--- config.mk ---
export PLATFORM = ihp-sg13g2
export DESIGN_NAME = elevator_ctrl_n
export DESIGN_NICKNAME = d
export VERILOG_FILES = /design/src/rtl/elevator_ctrl_n.sv
export SDC_FILE = /design/constraint.sdc
export NUM_CORES = 1
export LEC_CHECK = 0
export BUFFER_PORTS_ARGS = -buffer_cell sg13g2_buf_2
export CORE_AREA = 20 20 83 86
export DETAILED_ROUTE_END_ITERATION = 6
export DIE_AREA = 0 0 103 106
export GPL_TIMING_DRIVEN = 0
export PLACE_DENSITY = 0.88
export SLEW_MARGIN = 20
export SYNTH_ARGS = -nofsm -noshare
export SYNTH_HDL_FRONTEND = slang
export SYNTH_SLANG_ARGS = --single-unit
--- constraint.sdc ---
create_clock -name clk -period 1.95 [get_ports clk]
set_input_delay 0.0975 -clock clk [delete_from_list [all_inputs] [get_ports clk]]
set_output_delay 0.0975 -clock clk [all_outputs]
set_load 0.005 [all_outputs]
--- src/rtl/elevator_ctrl_n.sv ---
// elevator_ctrl_n: N-floor elevator controller.
// Latches hall and cabin calls, serves them with a collective (SCAN) sweep,
// holds the door open while the car is overloaded and tracks occupancy.
// All travel and door timing advances only on the slow tick strobe.
module elevator_ctrl_n #(
   parameter int FLOORS       = 4,
   parameter int FW           = 2,
   parameter int TRAVEL_TICKS = 2,
   parameter int DOOR_TICKS   = 3,
   parameter int MAX_PEOPLE   = 6,
   parameter int CNT_W        = 3
) (
   input  logic              clk,
   input  logic              reset,
   input  logic              tick,
   input  logic [FLOORS-1:0] call_ext,
   input  logic [FLOORS-1:0] call_int,
   input  logic              people_up,
   input  logic              people_down,
   output logic [FW-1:0]     floor,
   output logic [FLOORS-1:0] pending,
   output logic              door_open,
   output logic              moving,
   output logic              dir_up,
   output logic [CNT_W-1:0]  people,
   output logic              alarm
);

   localparam int TW = (TRAVEL_TICKS > 1) ? $clog2(TRAVEL_TICKS) : 1;
   localparam int DW = (DOOR_TICKS > 1) ? $clog2(DOOR_TICKS) : 1;
   localparam logic [TW-1:0]    TRAVEL_LAST = TW'(TRAVEL_TICKS - 1);
   localparam logic [DW-1:0]    DOOR_LAST   = DW'(DOOR_TICKS - 1);
   localparam logic [CNT_W-1:0] PEOPLE_SAT  = '1;
   localparam logic [CNT_W-1:0] PEOPLE_MAX  = CNT_W'(MAX_PEOPLE);

   typedef enum logic [1:0] {IDLE, MOVE, DOOR} state_t;

   state_t            state;
   logic [TW-1:0]     travel_cnt;
   logic [DW-1:0]     door_cnt;
   logic              arrived;
   logic [FLOORS-1:0] pend_in;
   logic [FLOORS-1:0] floor_oh;
   logic              cur_call;
   logic              calls_up;
   logic              calls_dn;
   logic [FW-1:0]     next_floor;

   // Saturating occupancy update; simultaneous enter/leave cancels out.
   function automatic logic [CNT_W-1:0] occ_next(input logic [CNT_W-1:0] cnt,
                                                 input logic up,
                                                 input logic dn);
      logic [CNT_W-1:0] res;
      res = cnt;
      if (up && !dn && (cnt != PEOPLE_SAT))
         res = cnt + CNT_W'(1);
      else if (dn && !up && (cnt != '0))
         res = cnt - CNT_W'(1);
      return res;
   endfunction

   // Call merge, current-floor mask and which side of the car has calls.
   always_comb begin
      pend_in    = pending | call_ext | call_int;
      floor_oh   = FLOORS'(1) << floor;
      cur_call   = |(pending & floor_oh);
      next_floor = dir_up ? (floor + FW'(1)) : (floor - FW'(1));
      calls_up   = 1'b0;
      calls_dn   = 1'b0;
      for (int i = 0; i < FLOORS; i++) begin
         if (pending[i] && (i > int'(floor))) calls_up = 1'b1;
         if (pending[i] && (i < int'(floor))) calls_dn = 1'b1;
      end
   end

   // Car sequencer: call register, SCAN direction choice, travel and door timers.
   always_ff @(posedge clk or posedge reset) begin
      if (reset) begin
         state      <= IDLE;
         floor      <= '0;
         pending    <= '0;
         door_open  <= 1'b0;
         moving     <= 1'b0;
         dir_up     <= 1'b1;
         travel_cnt <= '0;
         door_cnt   <= '0;
         arrived    <= 1'b0;
      end else begin
         pending <= pend_in;
         case (state)
            IDLE: begin
               if (cur_call) begin
                  state     <= DOOR;
                  door_open <= 1'b1;
                  door_cnt  <= '0;
                  pending   <= pend_in & ~floor_oh;
               end else if (calls_up || calls_dn) begin
                  state      <= MOVE;
                  moving     <= 1'b1;
                  travel_cnt <= '0;
                  arrived    <= 1'b0;
                  // Reverse only when nothing remains in the current sweep direction.
                  if (dir_up ? !calls_up : !calls_dn) dir_up <= ~dir_up;
               end
            end
            MOVE: begin
               arrived <= 1'b0;
               // The stop decision is taken the clk after the floor step.
               if (arrived && cur_call) begin
                  state      <= DOOR;
                  moving     <= 1'b0;
                  door_open  <= 1'b1;
                  door_cnt   <= '0;
                  travel_cnt <= '0;
                  pending    <= pend_in & ~floor_oh;
               end else if (tick) begin
                  if (travel_cnt == TRAVEL_LAST) begin
                     floor      <= next_floor;
                     travel_cnt <= '0;
                     arrived    <= 1'b1;
                  end else begin
                     travel_cnt <= travel_cnt + TW'(1);
                  end
               end
            end
            DOOR: begin
               // Calls at the open floor are absorbed rather than queued.
               pending <= pend_in & ~floor_oh;
               if (alarm) begin
                  door_cnt <= '0;
               end else if (tick) begin
                  if (door_cnt == DOOR_LAST) begin
                     state     <= IDLE;
                     door_open <= 1'b0;
                     door_cnt  <= '0;
                  end else begin
                     door_cnt <= door_cnt + DW'(1);
                  end
               end
            end
            default: begin
               state     <= IDLE;
               door_open <= 1'b0;
               moving    <= 1'b0;
            end
         endcase
      end
   end

   // Occupancy counter (door must be open) and registered overload alarm.
   always_ff @(posedge clk or posedge reset) begin
      if (reset) begin
         people <= '0;
         alarm  <= 1'b0;
      end else begin
         alarm <= (people > PEOPLE_MAX);
         if (door_open) people <= occ_next(people, people_up, people_down);
      end
   end

endmodule

Word-level counts from Yosys, hierarchy flattened

Index checks and enable logic that the tools add are counted.

Add/subtract/negate cells: 6
$lt $le $gt $ge: 7
Equal/unequal tests: 14
Shift operators: 1
Multiplexer cells: 46
Bitwise gates (word level): 9
Reductions and logical operators: 31

Operator list:

| kind                                                                 | count |
|---|---|
| 2-bit two-way mux                                                    | 12 |
| 1-bit two-way mux                                                    | 23 |
| 4-bit AND reduction                                                  | 5 |
| 2-bit != test (second input constant)                                | 7 |
| 3-bit != test (second input constant)                                | 4 |
| 2-bit case mux with 3 select lines                                   | 2 |
| 4-bit case mux with 3 select lines                                   | 1 |
| 1-bit logical AND                                                    | 11 |
| 5-bit AND reduction                                                  | 2 |
| 4-bit AND                                                            | 2 |
| 4-bit two-way mux                                                    | 2 |
| 4-bit bitwise OR                                                     | 2 |
| 3-bit two-way mux                                                    | 2 |
| 1-bit case mux with 3 select lines                                   | 2 |
| 3-bit nonzero test                                                   | 2 |
| 2-bit by 1-bit adder with 2-bit output (second input constant)       | 2 |
| 2-bit equality test (second input constant)                          | 2 |
| 2-bit greater-than comparator (first input constant)                 | 2 |
| 1-bit logical NOT                                                    | 4 |
| 1-bit by 2-bit < comparator with 1-bit output (first input constant) | 2 |
| 1-bit inverter                                                       | 4 |
| 4-bit inverter                                                       | 1 |
| 1-bit case mux with 2 select lines                                   | 2 |
| 2-bit nonzero test                                                   | 2 |
| other kinds (14)                                                     | 14 |

Register bits after elaboration: 19
Output and inout port bits: 13

Logic depth before layout (Yosys ltp)

Gate-level depths: netlist of the first run.

Depth after elaboration: 9
Depth in mapped cells: 5

Least setup slack after synthesis of the first run

OpenSTA, ideal clock, no wires.

Path type: flip-flop to flip-flop
From: register floor[0]
To: register floor[1]
Library setup time: 0.127 ns
Data arrival time: 0.886 ns
Setup slack: 0.936 ns
Cell stages (with the launch flop): 6
Buffers on the path: 1
Clock period less this slack: 1.014 ns
Path through: dfrbpq_1 -> buf_16 -> mux4_1 -> a21oi_2 -> nand3_1 -> xnor2_1

Word-level cells in the longest chain between the ends: 6
Elaborated cells on any way between the ends: 9
Those cells by class: add/sub (2); shift (1); mux (1); bitwise (2); reduce/logical (3)

RTL lines:

| element                                     | RTL line | RTL |
|---|---|---|
| start: declaration                          | 20       | `output logic [FW-1:0] floor,` |
| start signal: assignment                    | 118      | `floor <= next_floor;` |
| 1-bit by 2-bit left shift with 4-bit output | 65       | `floor_oh = FLOORS'(1) << floor;` |
| 4-bit AND                                   | 66       | `cur_call = \|(pending & floor_oh);` |
| 4-bit OR reduction                          | 66       |  |
| 1-bit logical AND                           | 109      | `if (arrived && cur_call) begin` |
| 1-bit inverter (no line)                    | n/a      |  |
| 4-bit AND reduction (no line)               | n/a      |  |

Several ways; a longest one is shown, not always the timed one.
A chain may end at the register's enable or synchronous reset.

Worst setup path after layout of the first run

From: register pending[2]
To: register moving

Word-level cells in the longest chain between the ends: 6
Elaborated cells on any way between the ends: 13
Those cells by class: eq/ne (3); mux (3); bitwise (1); reduce/logical (6)

RTL lines:

| element                         | RTL line | RTL |
|---|---|---|
| start: declaration              | 21       | `output logic [FLOORS-1:0] pending,` |
| start signal: assignment        | 89       | `pending <= pend_in;` |
| start signal: assignment        | 96       | `pending <= pend_in & ~floor_oh;` |
| start signal: assignment        | 115      | `pending <= pend_in & ~floor_oh;` |
| 1-bit logical AND               | 71       | `if (pending[i] && (i > int'(floor))) calls_up = 1'b1;` |
| 1-bit two-way mux (2 in a row)  | 71       |  |
| 1-bit logical OR                | 97       | `end else if (calls_up \|\| calls_dn) begin` |
| 2-bit != test (no line)         | n/a      |  |
| 4-bit AND reduction (no line) * | n/a      |  |
| end signal: assignment          | 83       | `moving <= 1'b0;` |
| end signal: assignment          | 99       | `moving <= 1'b1;` |
| end signal: assignment          | 111      | `moving <= 1'b0;` |
| end: declaration                | 23       | `output logic moving,` |

Mark *: on every way between the ends. The rest lies on a longest branch, timed or not.

==> key figures, run 1 <==
Worst setup path
  • Critical Path Source Type: flop
  • Worst setup path startpoint: pending[2]$_DFF_PP0_
  • CP endpoint kind: flop
  • Critical Path RT: 2.03 ns
  • Critical path arrival: 1.24 ns
  • Crit path max fanout: 8
  • Kind of critical path: flop to flop
  • RR Startpoint: pending[2]$_DFF_PP0_

Place
  • Routability cong.: about 0.53
  • Post-DP HPWL: 3491 um
  • IO buf count: 25

Power
  • Final Power: 0.001755 W
  • Cell Pwr Density: approximately 700 nW/um^2
  • Maximum VDD drop: 5.246 mV
  • Lkg Pwr: between 90 and 100 nW

Synth
  • Post-synth top cells: dfrbpq_1, o21ai_1, a21oi_1
  • Cell area after synthesis: 2161 sq um
  • Synthesized instance count: roughly 140
  • Most common cell in the synthesized netlist: dfrbpq_1
  • Yosys top cell area share: 0.4308
  • Post-synth cell types: 26
  • Post-synth top flop: dfrbpq_1
  • Syn. warnings: 1
  • Sequential-to-total area share from yosys stat: 0.4308
  • Synth area leader: dfrbpq_1
  • Synth Register Bits: 19
  • Synthesized Nets: between 150 and 200
  • Avg Cell Area, Syn: 15.11 sq um
  • Synth top area cells: dfrbpq_1, o21ai_1, a21oi_1

Route
  • DR WL Metal3: 1753 um
  • Metal4 Wirelength: 273 um
  • DR vias/cell: 6.288
  • # DRC: 0
  • Metal2 Wirelength: 2376 um
  • Drt first-iter violations: 128
  • DR WL/cell: roughly 24 um
  • DRT Wirelength: 4403 um
  • Final antenna-violating net count: 0
  • DR pass1 iterations: 4
  • Via count: 1157

Floorplan
  • Core area: about 3800 sq um
  • Die Ht: 106 um
  • Row count: 16
  • Starting density of the core: 0.5726
  • I/O pin count: 26
  • Die ar.: 10920 sq um
  • Tapcell Cnt: 0
  • Die Wd: 103 um

Cells and area
  • Utilization after layout: 0.6654
  • Register area: 930.8 sq um
  • Area of the multi-input gates: approximately 1100 sq um
  • Ant diodes: 0
  • Area growth from synthesis to layout: 16.20%
  • Fraction of layout cells with a size suffix above 1: 0.1793
  • Fillers: around 200
  • Nets: 198

Global route
  • Metal4 Usage GRT: 0.003218
  • First-pass GRT wire length: 7171 um
  • Gr usage total: 0.06001
  • Grt Metal2 use: 0.1687
  • Grt total ovfl: 0
  • GR Layer Usage Metal3: 0.08196
  • Number of global-route vias before repair: roughly 1100
  • Antenna violations before repair: 0
  • GRT busiest layer: Metal2
  • Largest net degree at the start of global routing: 9

CTS
  • CTS H-tree depth: 2
  • Post-CTS sizing: 0
  • CTS root buf: buf_2
  • Hold buffers post-CTS: 0
  • Post-CTS setup buffers: 0
  • CTS buffer count: 5
  • Clk Latency, worst-skew pair: 0.20 ns
  • Sink Count: 19
  • Clock transition at path regs: 0.07 ns
  • CTS tree: done
  • Longest Clk Path Bufs: 2

STA
  • Fmax: 0.8604 GHz
  • Relative slew slack: 0.9120
  • Setup_tns: 0 ns
  • Count of pins over their slew limit: 0
  • Final Hold Fails: 0
  • Worst Max-Slew Pin Slew: 0.2206 ns
  • Crit path time final: 1.162 ns
  • Clk_skew: ~0.012 ns
  • Setup violations, final: 0
  • Tcrit/Tclk final: 0.5960
  • Max-fanout violation count: 0
  • RSZ-0062 raised after global routing: false

Job
  • Max Cap Viol: 0

Worst hold path
  • HP Class: primary input to flop
  • Hold_sp: call_ext[0]

Status
  • Outcome: finished clean
## critical path: stages (launching register included)
cell and delay, ns:
dfrbpq_1 0.21, buf_1 0.11, buf_1 0.16, nor3_1 0.13, nor2_1 0.07, mux4_1 0.23
a21o_1 0.13
## through the flow
stage,worst slack [ns],cells,area [sq um],hold WS (ns)
global placement,0.8642,168,2388,0.2749
CTS,0.8132,184,2511,0.07380
global route,0.7118,184,2511,0.06290
detailed placement,0.8394,178,2460,0.2748
finish,0.7878,184,2511,0.07261
floorplan,0.9365,143,2161,0.2104
## layer usage
layer   vias to the layer above  part of all wire
Metal5                        -                 0
Metal4                        0             0.062
Metal3                       50              0.40
Metal2                      509              0.54
Metal1                      598                 -
## area by class of cell
| type | count | share of cell area |
|---|---|---|
| clock inverter | 1 | 0.002168 |
| sequential | 19 | 0.3707 |
| multi-input combinational | 109 | 0.4371 |
| buffer | 6 | 0.03251 |
| timing repair buffer | 35 | 0.1192 |
| clock buffer | 5 | 0.01806 |
| inverter | 9 | 0.02023 |
## final timing paths
check	end	slack (ns)	depth (start not counted)
max	moving$_DFFE_PP0P_	0.79	6
min	pending[0]$_DFF_PP0_	0.07	3
max reg2reg	moving$_DFFE_PP0P_	0.79	6
min reg2reg	door_cnt[0]$_DFFE_PP0P_	0.32	2
max in group asynchronous	door_cnt[0]$_DFFE_PP0P_	1.33	4
min in group asynchronous	pending[2]$_DFF_PP0_	0.32	3
## state kept, by name, summed over array words and instances (netlist names)
signal / count
moving: 1
alarm: 1
people: 3
travel_cnt: 1
floor: 2
arrived: 1
state: 2
door_open: 1
door_cnt: 2
pending: 4
dir_up: 1
## logic make-up (layout without fill, tap and decap cells)
kind of cell / count (synthesis) / after routing / share of synthesized area
and+or+nand+nor: 63 / 63 / 0.2561
DFF: 19 / 19 / 0.4308
muxes: 5 / 5 / 0.06046
AOI/OAI and AO/OA: 38 / 38 / 0.1712
xor gates and xnor gates: 3 / 3 / 0.02015
buffers and inverters: 15 / 56 / 0.06130
## report_power, final
part,internal (W),total [W],switching (W)
Combinational,0.000368,0.000773,0.000406
Sequential,0.000744,0.000841,0.0000976
Clock,0.0000527,0.000141,0.0000878
## cell usage in the layout, fill, tap and decap left out, types with 2 or more instances in the layout
| cell | count |
|---|---|
| nand2_1 | 9 |
| dfrbpq_1 | 19 |
| mux4_1 | 2 |
| nand3_1 | 5 |
| and2_1 | 4 |
| nor3_1 | 11 |
| nor2_1 | 12 |
| buf_2 | 30 |
| a22oi_1 | 3 |
| a21o_1 | 4 |
| nor2b_1 | 8 |
| nand2b_1 | 6 |
| xnor2_1 | 2 |
| a21oi_1 | 14 |
| nor4_1 | 3 |
| inv_1 | 9 |
| buf_1 | 15 |
| mux2_1 | 3 |
| nand3b_1 | 2 |
| o21ai_1 | 16 |
(Power assumes the default switching activity.)
==> inputs of run 2 (changes only) <==
--- a/config.mk
+++ b/config.mk
@@ -6,11 +6,11 @@
 export NUM_CORES = 1
 export LEC_CHECK = 0
 export BUFFER_PORTS_ARGS = -buffer_cell sg13g2_buf_2
-export CORE_AREA = 20 20 83 86
+export CORE_MARGIN = 20
+export CORE_UTILIZATION = 50
 export DETAILED_ROUTE_END_ITERATION = 6
-export DIE_AREA = 0 0 103 106
 export GPL_TIMING_DRIVEN = 0
-export PLACE_DENSITY = 0.88
+export PLACE_DENSITY = 0.84
 export SLEW_MARGIN = 20
 export SYNTH_ARGS = -nofsm -noshare
 export SYNTH_HDL_FRONTEND = slang
==> constraint.sdc (replaced) <==
create_clock -name clk -period 0.9 [get_ports clk]
set_input_delay 0.045 -clock clk [delete_from_list [all_inputs] [get_ports clk]]
set_output_delay 0.045 -clock clk [all_outputs]
set_load 0.005 [all_outputs]
==> run 2 against run 1 <==
Effect of this change:
- the run now ends with negative setup slack unresolved
- non-clock buffer count rose by 21
- worst setup slack got worse by 0.96 ns
- hold slack got worse by 0.045 ns
- highest routed layer unchanged
- combinational power rose to 3.0 times the previous value
- critical path type unchanged
- critical endpoint unchanged
- routed wire length rose by 28%
- global-route usage rose by 0.51 points
==> key figures, run 2 (same netlist as run 1, synthesis figures left out) <==
Cells and area
  • Register area: 939.9 sq um (+0.97%)
  • Final Cell Area: 2890 sq um (+15%)
  • Area of the multi-input gates: 1167 sq um (+6.3%)
  • Commonest non-fill, non-tap cell in the layout: buf_2
  • Most frequent cells in the layout: buf_2, buf_1, o21ai_1
  • Fillers: 171 (-14%)
  • Largest regs: pending x4, people x3
  • Utilization after layout: 0.7321 (+0.06669)
  • Fraction of layout cells with a size suffix above 1: 0.3043 (+0.1250)
  • Ant diodes: 0 (unchanged)
  • Nets: 219 (+11%)
  • Area growth from synthesis to layout: 33.75%
  • Largest register by flop count: pending
  • Max FFs per register: 4 (unchanged)

STA
  • Count of pins over their slew limit: 0 (unchanged)
  • Crit path time final: 1.075 ns (-0.08762 ns)
  • Final worst slack: -0.1746 ns (-0.9624 ns)
  • RSZ-0062 raised after global routing: true
  • Setup_tns: -1.428 ns (-1.428 ns)
  • Clk_skew: 0.008492 ns (-0.003508 ns)
  • Final Hold Fails: 0 (unchanged)
  • Worst Max-Slew Pin Slew: 0.2302 ns (+0.009551 ns)
  • Max-fanout violation count: 0 (unchanged)
  • Fmax: 0.9306 GHz (+8.2%)
  • Tcrit/Tclk final: 1.194 (+0.5980)
  • Setup violations, final: 13 (+13)
  • Relative slew slack: 0.9082 (-0.003809)

Floorplan
  • Die ar.: 11180 sq um (+2.4%)
  • Core area: 3948 sq um (+4.6%)
  • Die Wd: 105.7 um (+2.7%)
  • Die Ht: 105.7 um (-0.25%)
  • Tapcell Cnt: 0 (unchanged)
  • Starting density of the core: 0.5473 (-0.02526)
  • I/O pin count: 26 (unchanged)
  • Row count: 16 (unchanged)

CTS
  • Sink Count: 19 (unchanged)
  • CTS tree: done
  • CTS H-tree depth: 2 (unchanged)
  • Longest Clk Path Bufs: 2 (unchanged)
  • Clk Latency, worst-skew pair: 0.20 ns (about the same)
  • CTS buffer count: 5 (unchanged)
  • Hold buffers post-CTS: 0 (unchanged)
  • CTS root buf: buf_2
  • Clock transition at path regs: 0.07 ns (about the same)

Worst hold path
  • HP Class: primary input to flop

Route
  • Final antenna-violating net count: 0 (unchanged)
  • DRT Wirelength: 5625 um (+28%)
  • DR WL/cell: 27.17 um (+14%)
  • Via count: 1332 (+15%)
  • # DRC: 0 (unchanged)
  • DR pass1 iterations: 4 (unchanged)
  • DR vias/cell: 6.435 (+2.3%)
  • Drt first-iter violations: 96 (-25%)

Worst setup path
  • Critical Path RT: 0.99 ns (-1.04 ns)
  • Crit path max fanout: 5 (-3)
  • Kind of critical path: flop to flop
  • Reg2reg setup slack: -0.17 ns (-0.96 ns)
  • Worst reg-to-reg path cell count: 7 (+1)
  • Critical path arrival: 1.16 ns (-0.08 ns)
  • Worst setup path startpoint: pending[3]$_DFF_PP0_
  • Critical Path Source Type: flop
  • CP endpoint kind: flop
  • RR Endpoint: moving$_DFFE_PP0P_
  • Critical Path End: moving$_DFFE_PP0P_
  • RR Startpoint: pending[3]$_DFF_PP0_

Power
  • Maximum VDD drop: 12.02 mV (+130%)
  • Cell Pwr Density: 1564 nW/um^2 (+120%)
  • Lkg Pwr: 88.95 nW (-3.8%)

Global route
  • Largest net degree at the start of global routing: 9 (unchanged)
  • Antenna violations before repair: 0 (unchanged)
  • Number of global-route vias before repair: 1185 (+5.8%)
  • Grt total ovfl: 0 (unchanged)
  • Gr usage total: 0.06515 (+0.005132)
  • First-pass GRT wire length: 7732 um (+7.8%)

Place
  • Post-DP HPWL: 3575 um (+2.4%)
  • DP Area: 2462 sq um (about the same)
  • IO buf count: 25 (unchanged)
  • Routability cong.: 0.5478 (+4.2%)

Status
  • Outcome: finished, violations left
  • Failing checks: negative setup slack

Job
  • Max Cap Viol: 0 (unchanged)
[run 2: cell types whose count changed in the layout (fill, tap and decap cells not counted), moves of 2 or more]
| cell | previous run | this run |
|---|---|---|
| nand2_2 | 0 | 2 |
| dfrbpq_1 | 19 | 14 |
| buf_4 | 0 | 2 |
| nand2_1 | 9 | 7 |
| nor3_1 | 11 | 7 |
| nor3_2 | 0 | 4 |
| nor2b_2 | 0 | 2 |
| buf_8 | 0 | 7 |
| nor2_2 | 0 | 2 |
| buf_1 | 15 | 27 |
| dfrbpq_2 | 0 | 5 |
| nor2b_1 | 8 | 6 |
| buf_2 | 30 | 32 |
| nor2_1 | 12 | 10 |
[run 2: routing by layer]
| layer | vias to the layer above | track usage | wire (um) |
|---|---|---|---|
| Metal5 | - | 0 | 0 |
| Metal1 | 641 | - | - |
| Metal3 | 73 | 0.09355 | 2294 |
| Metal4 | 0 | 0 | 447 |
| Metal2 | 618 | 0.1783 | 2882 |
[run 2: worst min-delay path by stage]
stage,start,end,depth (start not counted)
after floorplan,call_ext[0],pending[0]$_DFF_PP0_,2
after CTS,call_int[3],pending[3]$_DFF_PP0_,3
after global placement,call_int[3],pending[3]$_DFF_PP0_,3
after detailed placement,call_int[3],pending[3]$_DFF_PP0_,3
final,call_int[3],pending[3]$_DFF_PP0_,3
after global routing,call_int[0],pending[0]$_DFF_PP0_,3
[run 2: per-stage QoR]
step | setup WS [ns] | total power (W) | hold WS (ns) | cells
after floorplan | -0.05554 | 0.002953 | 0.1579 | 143
final | -0.1746 | 0.004522 | 0.02792 | 207
after CTS | -0.1607 | 0.004217 | 0.02011 | 197
after global placement | -0.1511 | 0.003354 | 0.2238 | 168
after global routing | -0.1939 | 0.004758 | 0.008972 | 207
after detailed placement | -0.2259 | 0.003515 | 0.2306 | 178
[run 2: critical path: stages, from the launching register on]
cell	delay, ns
dfrbpq_2	0.21
buf_8	0.08
buf_4	0.08
buf_1	0.09
nor3_2	0.09
nor2_1	0.06
mux4_1	0.23
a21o_1	0.13
[run 2: cell type report]
type / instances / share of cell area
buffer: 5 / 0.03013
clock buffer: 7 / 0.02072
clock inverter: 1 / 0.001883
inverter: 9 / 0.01820
multi-input combinational: 109 / 0.4036
sequential: 19 / 0.3252
timing repair buffer: 57 / 0.2003
[run 2: power breakdown]
part,internal [W],switching (W),total [W]
logic,0.00119,0.00110,0.00229
registers,0.00163,0.000259,0.00189
clock network,0.000139,0.000201,0.000340
total,0.00296,0.00156,0.00452
[run 2: what timing repair did]
item | in CTS | in global routing
pin swaps | 11 | 8
setup endpoints to repair | 15 | 15
setup buffers | 11 | 11
resized for setup | 31 | 13
==> inputs of run 3 (changes only) <==
--- a/config.mk
+++ b/config.mk
@@ -9,7 +9,6 @@
 export CORE_MARGIN = 20
 export CORE_UTILIZATION = 50
 export DETAILED_ROUTE_END_ITERATION = 6
-export GPL_TIMING_DRIVEN = 0
 export PLACE_DENSITY = 0.84
 export SLEW_MARGIN = 20
 export SYNTH_ARGS = -nofsm -noshare
==> run 3 against run 2 <==
Effect of this change:
- the run still ends with negative setup slack unresolved
- register-to-register slack better by 0.09 ns
- fmax is 9.2% higher
- first-iteration DRC count is 20% lower
- sequential power hardly changed
- clock-buffer cell count stayed put
- critical path depth is 3 lower
- clock power hardly changed
- final cell count is 4.8% lower
- power is 5.8% lower
- die area stayed put
- highest routed layer unchanged
==> key figures, run 3 (same netlist as run 1, synthesis figures left out) <==
CTS
  • CTS buffer count: 5 (unchanged)
  • Longest Clk Path Bufs: 2 (unchanged)
  • CTS H-tree depth: 2 (unchanged)
  • Clock transition at path regs: 0.06 ns (about the same)
  • CTS root buf: buf_2
  • Hold buffers post-CTS: 0 (unchanged)
  • Clk Latency, worst-skew pair: 0.21 ns (about the same)
  • Sink Count: 19 (unchanged)
  • CTS tree: done

Cells and area
  • Register area: 941.7 sq um (+0.19%)
  • Most frequent cells in the layout: buf_2, buf_1, o21ai_1
  • Max FFs per register: 4 (unchanged)
  • Area growth from synthesis to layout: 28.04%
  • Largest register by flop count: pending
  • Fraction of layout cells with a size suffix above 1: 0.3350 (+0.03068)
  • Ant diodes: 0 (unchanged)
  • Nets: 209 (-4.6%)
  • Commonest non-fill, non-tap cell in the layout: buf_2
  • Largest regs: pending x4, people x3
  • Final Cell Area: 2767 sq um (-4.3%)
  • Area of the multi-input gates: 1190 sq um (+2.0%)
  • Fillers: 185 (+8.2%)

STA
  • Crit path time final: 0.9841 ns (-0.09052 ns)
  • Final Hold Fails: 0 (unchanged)
  • Relative slew slack: 0.9191 (+0.01092)
  • RSZ-0062 raised after global routing: true
  • Fmax: 1.016 GHz (+9.2%)
  • Worst Max-Slew Pin Slew: 0.2028 ns (-0.02737 ns)
  • Setup_tns: -0.3052 ns (+1.123 ns)
  • Setup violations, final: 9 (-4)
  • Clk_skew: 0.01340 ns (+0.004910 ns)
  • Final worst slack: -0.08406 ns (+0.09052 ns)
  • Count of pins over their slew limit: 0 (unchanged)
  • Tcrit/Tclk final: 1.093 (-0.1006)
  • Max-fanout violation count: 0 (unchanged)

Floorplan
  • Die Ht: 105.7 um (unchanged)
  • Tapcell Cnt: 0 (unchanged)
  • I/O pin count: 26 (unchanged)
  • Starting density of the core: 0.5473 (unchanged)
  • Die Wd: 105.7 um (unchanged)
  • Row count: 16 (unchanged)
  • Die ar.: 11180 sq um (unchanged)
  • Core area: 3948 sq um (unchanged)

Place
  • Place WS: -0.05732 ns (+0.1686 ns)
  • DP Area: 2513 sq um (+2.1%)
  • IO buf count: 25 (unchanged)
  • Post-DP HPWL: 3744 um (+4.7%)
  • Routability cong.: 0.5345 (-2.4%)

Job
  • Max Cap Viol: 0 (unchanged)

Worst setup path
  • Critical Path RT: 0.96 ns (-0.03 ns)
  • Crit path max fanout: 5 (unchanged)
  • Kind of critical path: flop to flop
  • Max incr delay on CP: 0.28 ns (+0.05 ns)
  • Critical path cell sequence: mux4_1 -> nor2_1 -> nor3_2 -> o21ai_1
  • Critical Path Source Type: flop
  • Slowest cell on the critical path: mux4_1
  • Critical path arrival: 1.04 ns (-0.12 ns)
  • CP endpoint kind: flop

Global route
  • GRT busiest layer: Metal2
  • GR Layer Usage Metal3: 0.08793 (-0.005620)
  • Largest net degree at the start of global routing: 9 (unchanged)
  • First-pass GRT wire length: 7574 um (-2.0%)
  • Metal4 Usage GRT: 0 (unchanged)
  • Antenna violations before repair: 0 (unchanged)
  • Grt total ovfl: 0 (unchanged)
  • Gr usage total: 0.06343 (-0.001712)
  • Number of global-route vias before repair: 1177 (-0.68%)
  • Grt Metal2 use: 0.1778 (-0.0004435)

Route
  • Via count: 1216 (-8.7%)
  • DR vias/cell: 6.173 (-4.1%)
  • DRT Wirelength: 4930 um (-12%)
  • # DRC: 0 (unchanged)
  • Final antenna-violating net count: 0 (unchanged)
  • Drt first-iter violations: 77 (-20%)
  • DR WL/cell: 25.03 um (-7.9%)
  • DR pass1 iterations: 4 (unchanged)

Power
  • Final Power: 0.004258 W (-5.8%)
  • Cell Pwr Density: 1539 nW/um^2 (-1.6%)
  • Lkg Pwr: 93.32 nW (+4.9%)
  • Maximum VDD drop: 9.485 mV (-21%)

Status
  • Failing checks: negative setup slack
  • Outcome: finished, violations left

Worst hold path
  • HP Class: primary input to flop
[run 3: changes by cell type in the layout (fill, tap and decap cells not counted), moves of 2 or more]
cell and delta:
nor3_1 -2, a21oi_1 -3, a21oi_2 +3, buf_1 -7
buf_8 -2, nor3_2 +2
[run 3: final timing paths]
kind | start | to | slack, ns | cells after the start
min | call_int[3] | pending[3]$_DFF_PP0_ | 0.03 | 3
max in group asynchronous | reset | state[1]$_DFFE_PP0P_ | 0.49 | 3
max reg2reg | floor[0]$_DFFE_PP0P_ | door_cnt[0]$_DFFE_PP0P_ | -0.08 | 4
min in group asynchronous | reset | people[0]$_DFFE_PP0P_ | 0.15 | 2
max | floor[0]$_DFFE_PP0P_ | door_cnt[0]$_DFFE_PP0P_ | -0.08 | 4
min reg2reg | dir_up$_DFFE_PP1P_ | dir_up$_DFFE_PP1P_ | 0.32 | 2
[run 3: critical path, delay by kind of cell, from the launching register on]
family | cells | cell delay [ns]
DFF | 1 | 0.21
and+or+nand+nor | 2 | 0.25
muxes | 1 | 0.28
AOI/OAI and AO/OA | 1 | 0.11
[run 3: through the flow]
stage | util | cells | hold slack, ns
after floorplan | - | 143 | 0.1579
after global placement | 0.6365 | 186 | 0.2236
after detailed placement | 0.6365 | 186 | 0.2252
after CTS | 0.6811 | 196 | 0.02093
after global routing | 0.7008 | 197 | 0.01506
final | 0.7008 | 197 | 0.02714
[run 3: power breakdown]
group | switching [W] | internal, W
clock network | 0.000201 | 0.000139
logic | 0.000984 | 0.00102
registers | 0.000283 | 0.00163
[run 3: what timing repair did]
| item | in CTS | in global routing |
|---|---|---|
| setup buffers | 2 | 2 |
| pin swaps | 6 | 5 |
| endpoints found under the setup margin | 14 | 15 |
| resized for setup | 19 | 14 |
[run 3: per-layer routing]
metal,up-vias,wire (um)
Metal5,-,0
Metal4,0,167
Metal3,38,1990
Metal2,551,2772
Metal1,627,-
[run 3: final cells by class]
class | count | share of cell area
multi-input cells | 109 | 0.4302
flip-flops and latches | 19 | 0.3403
repair buffers | 52 | 0.1869
clock buffers | 7 | 0.02164
inverters | 9 | 0.01902
clock inverters | 1 | 0.001967
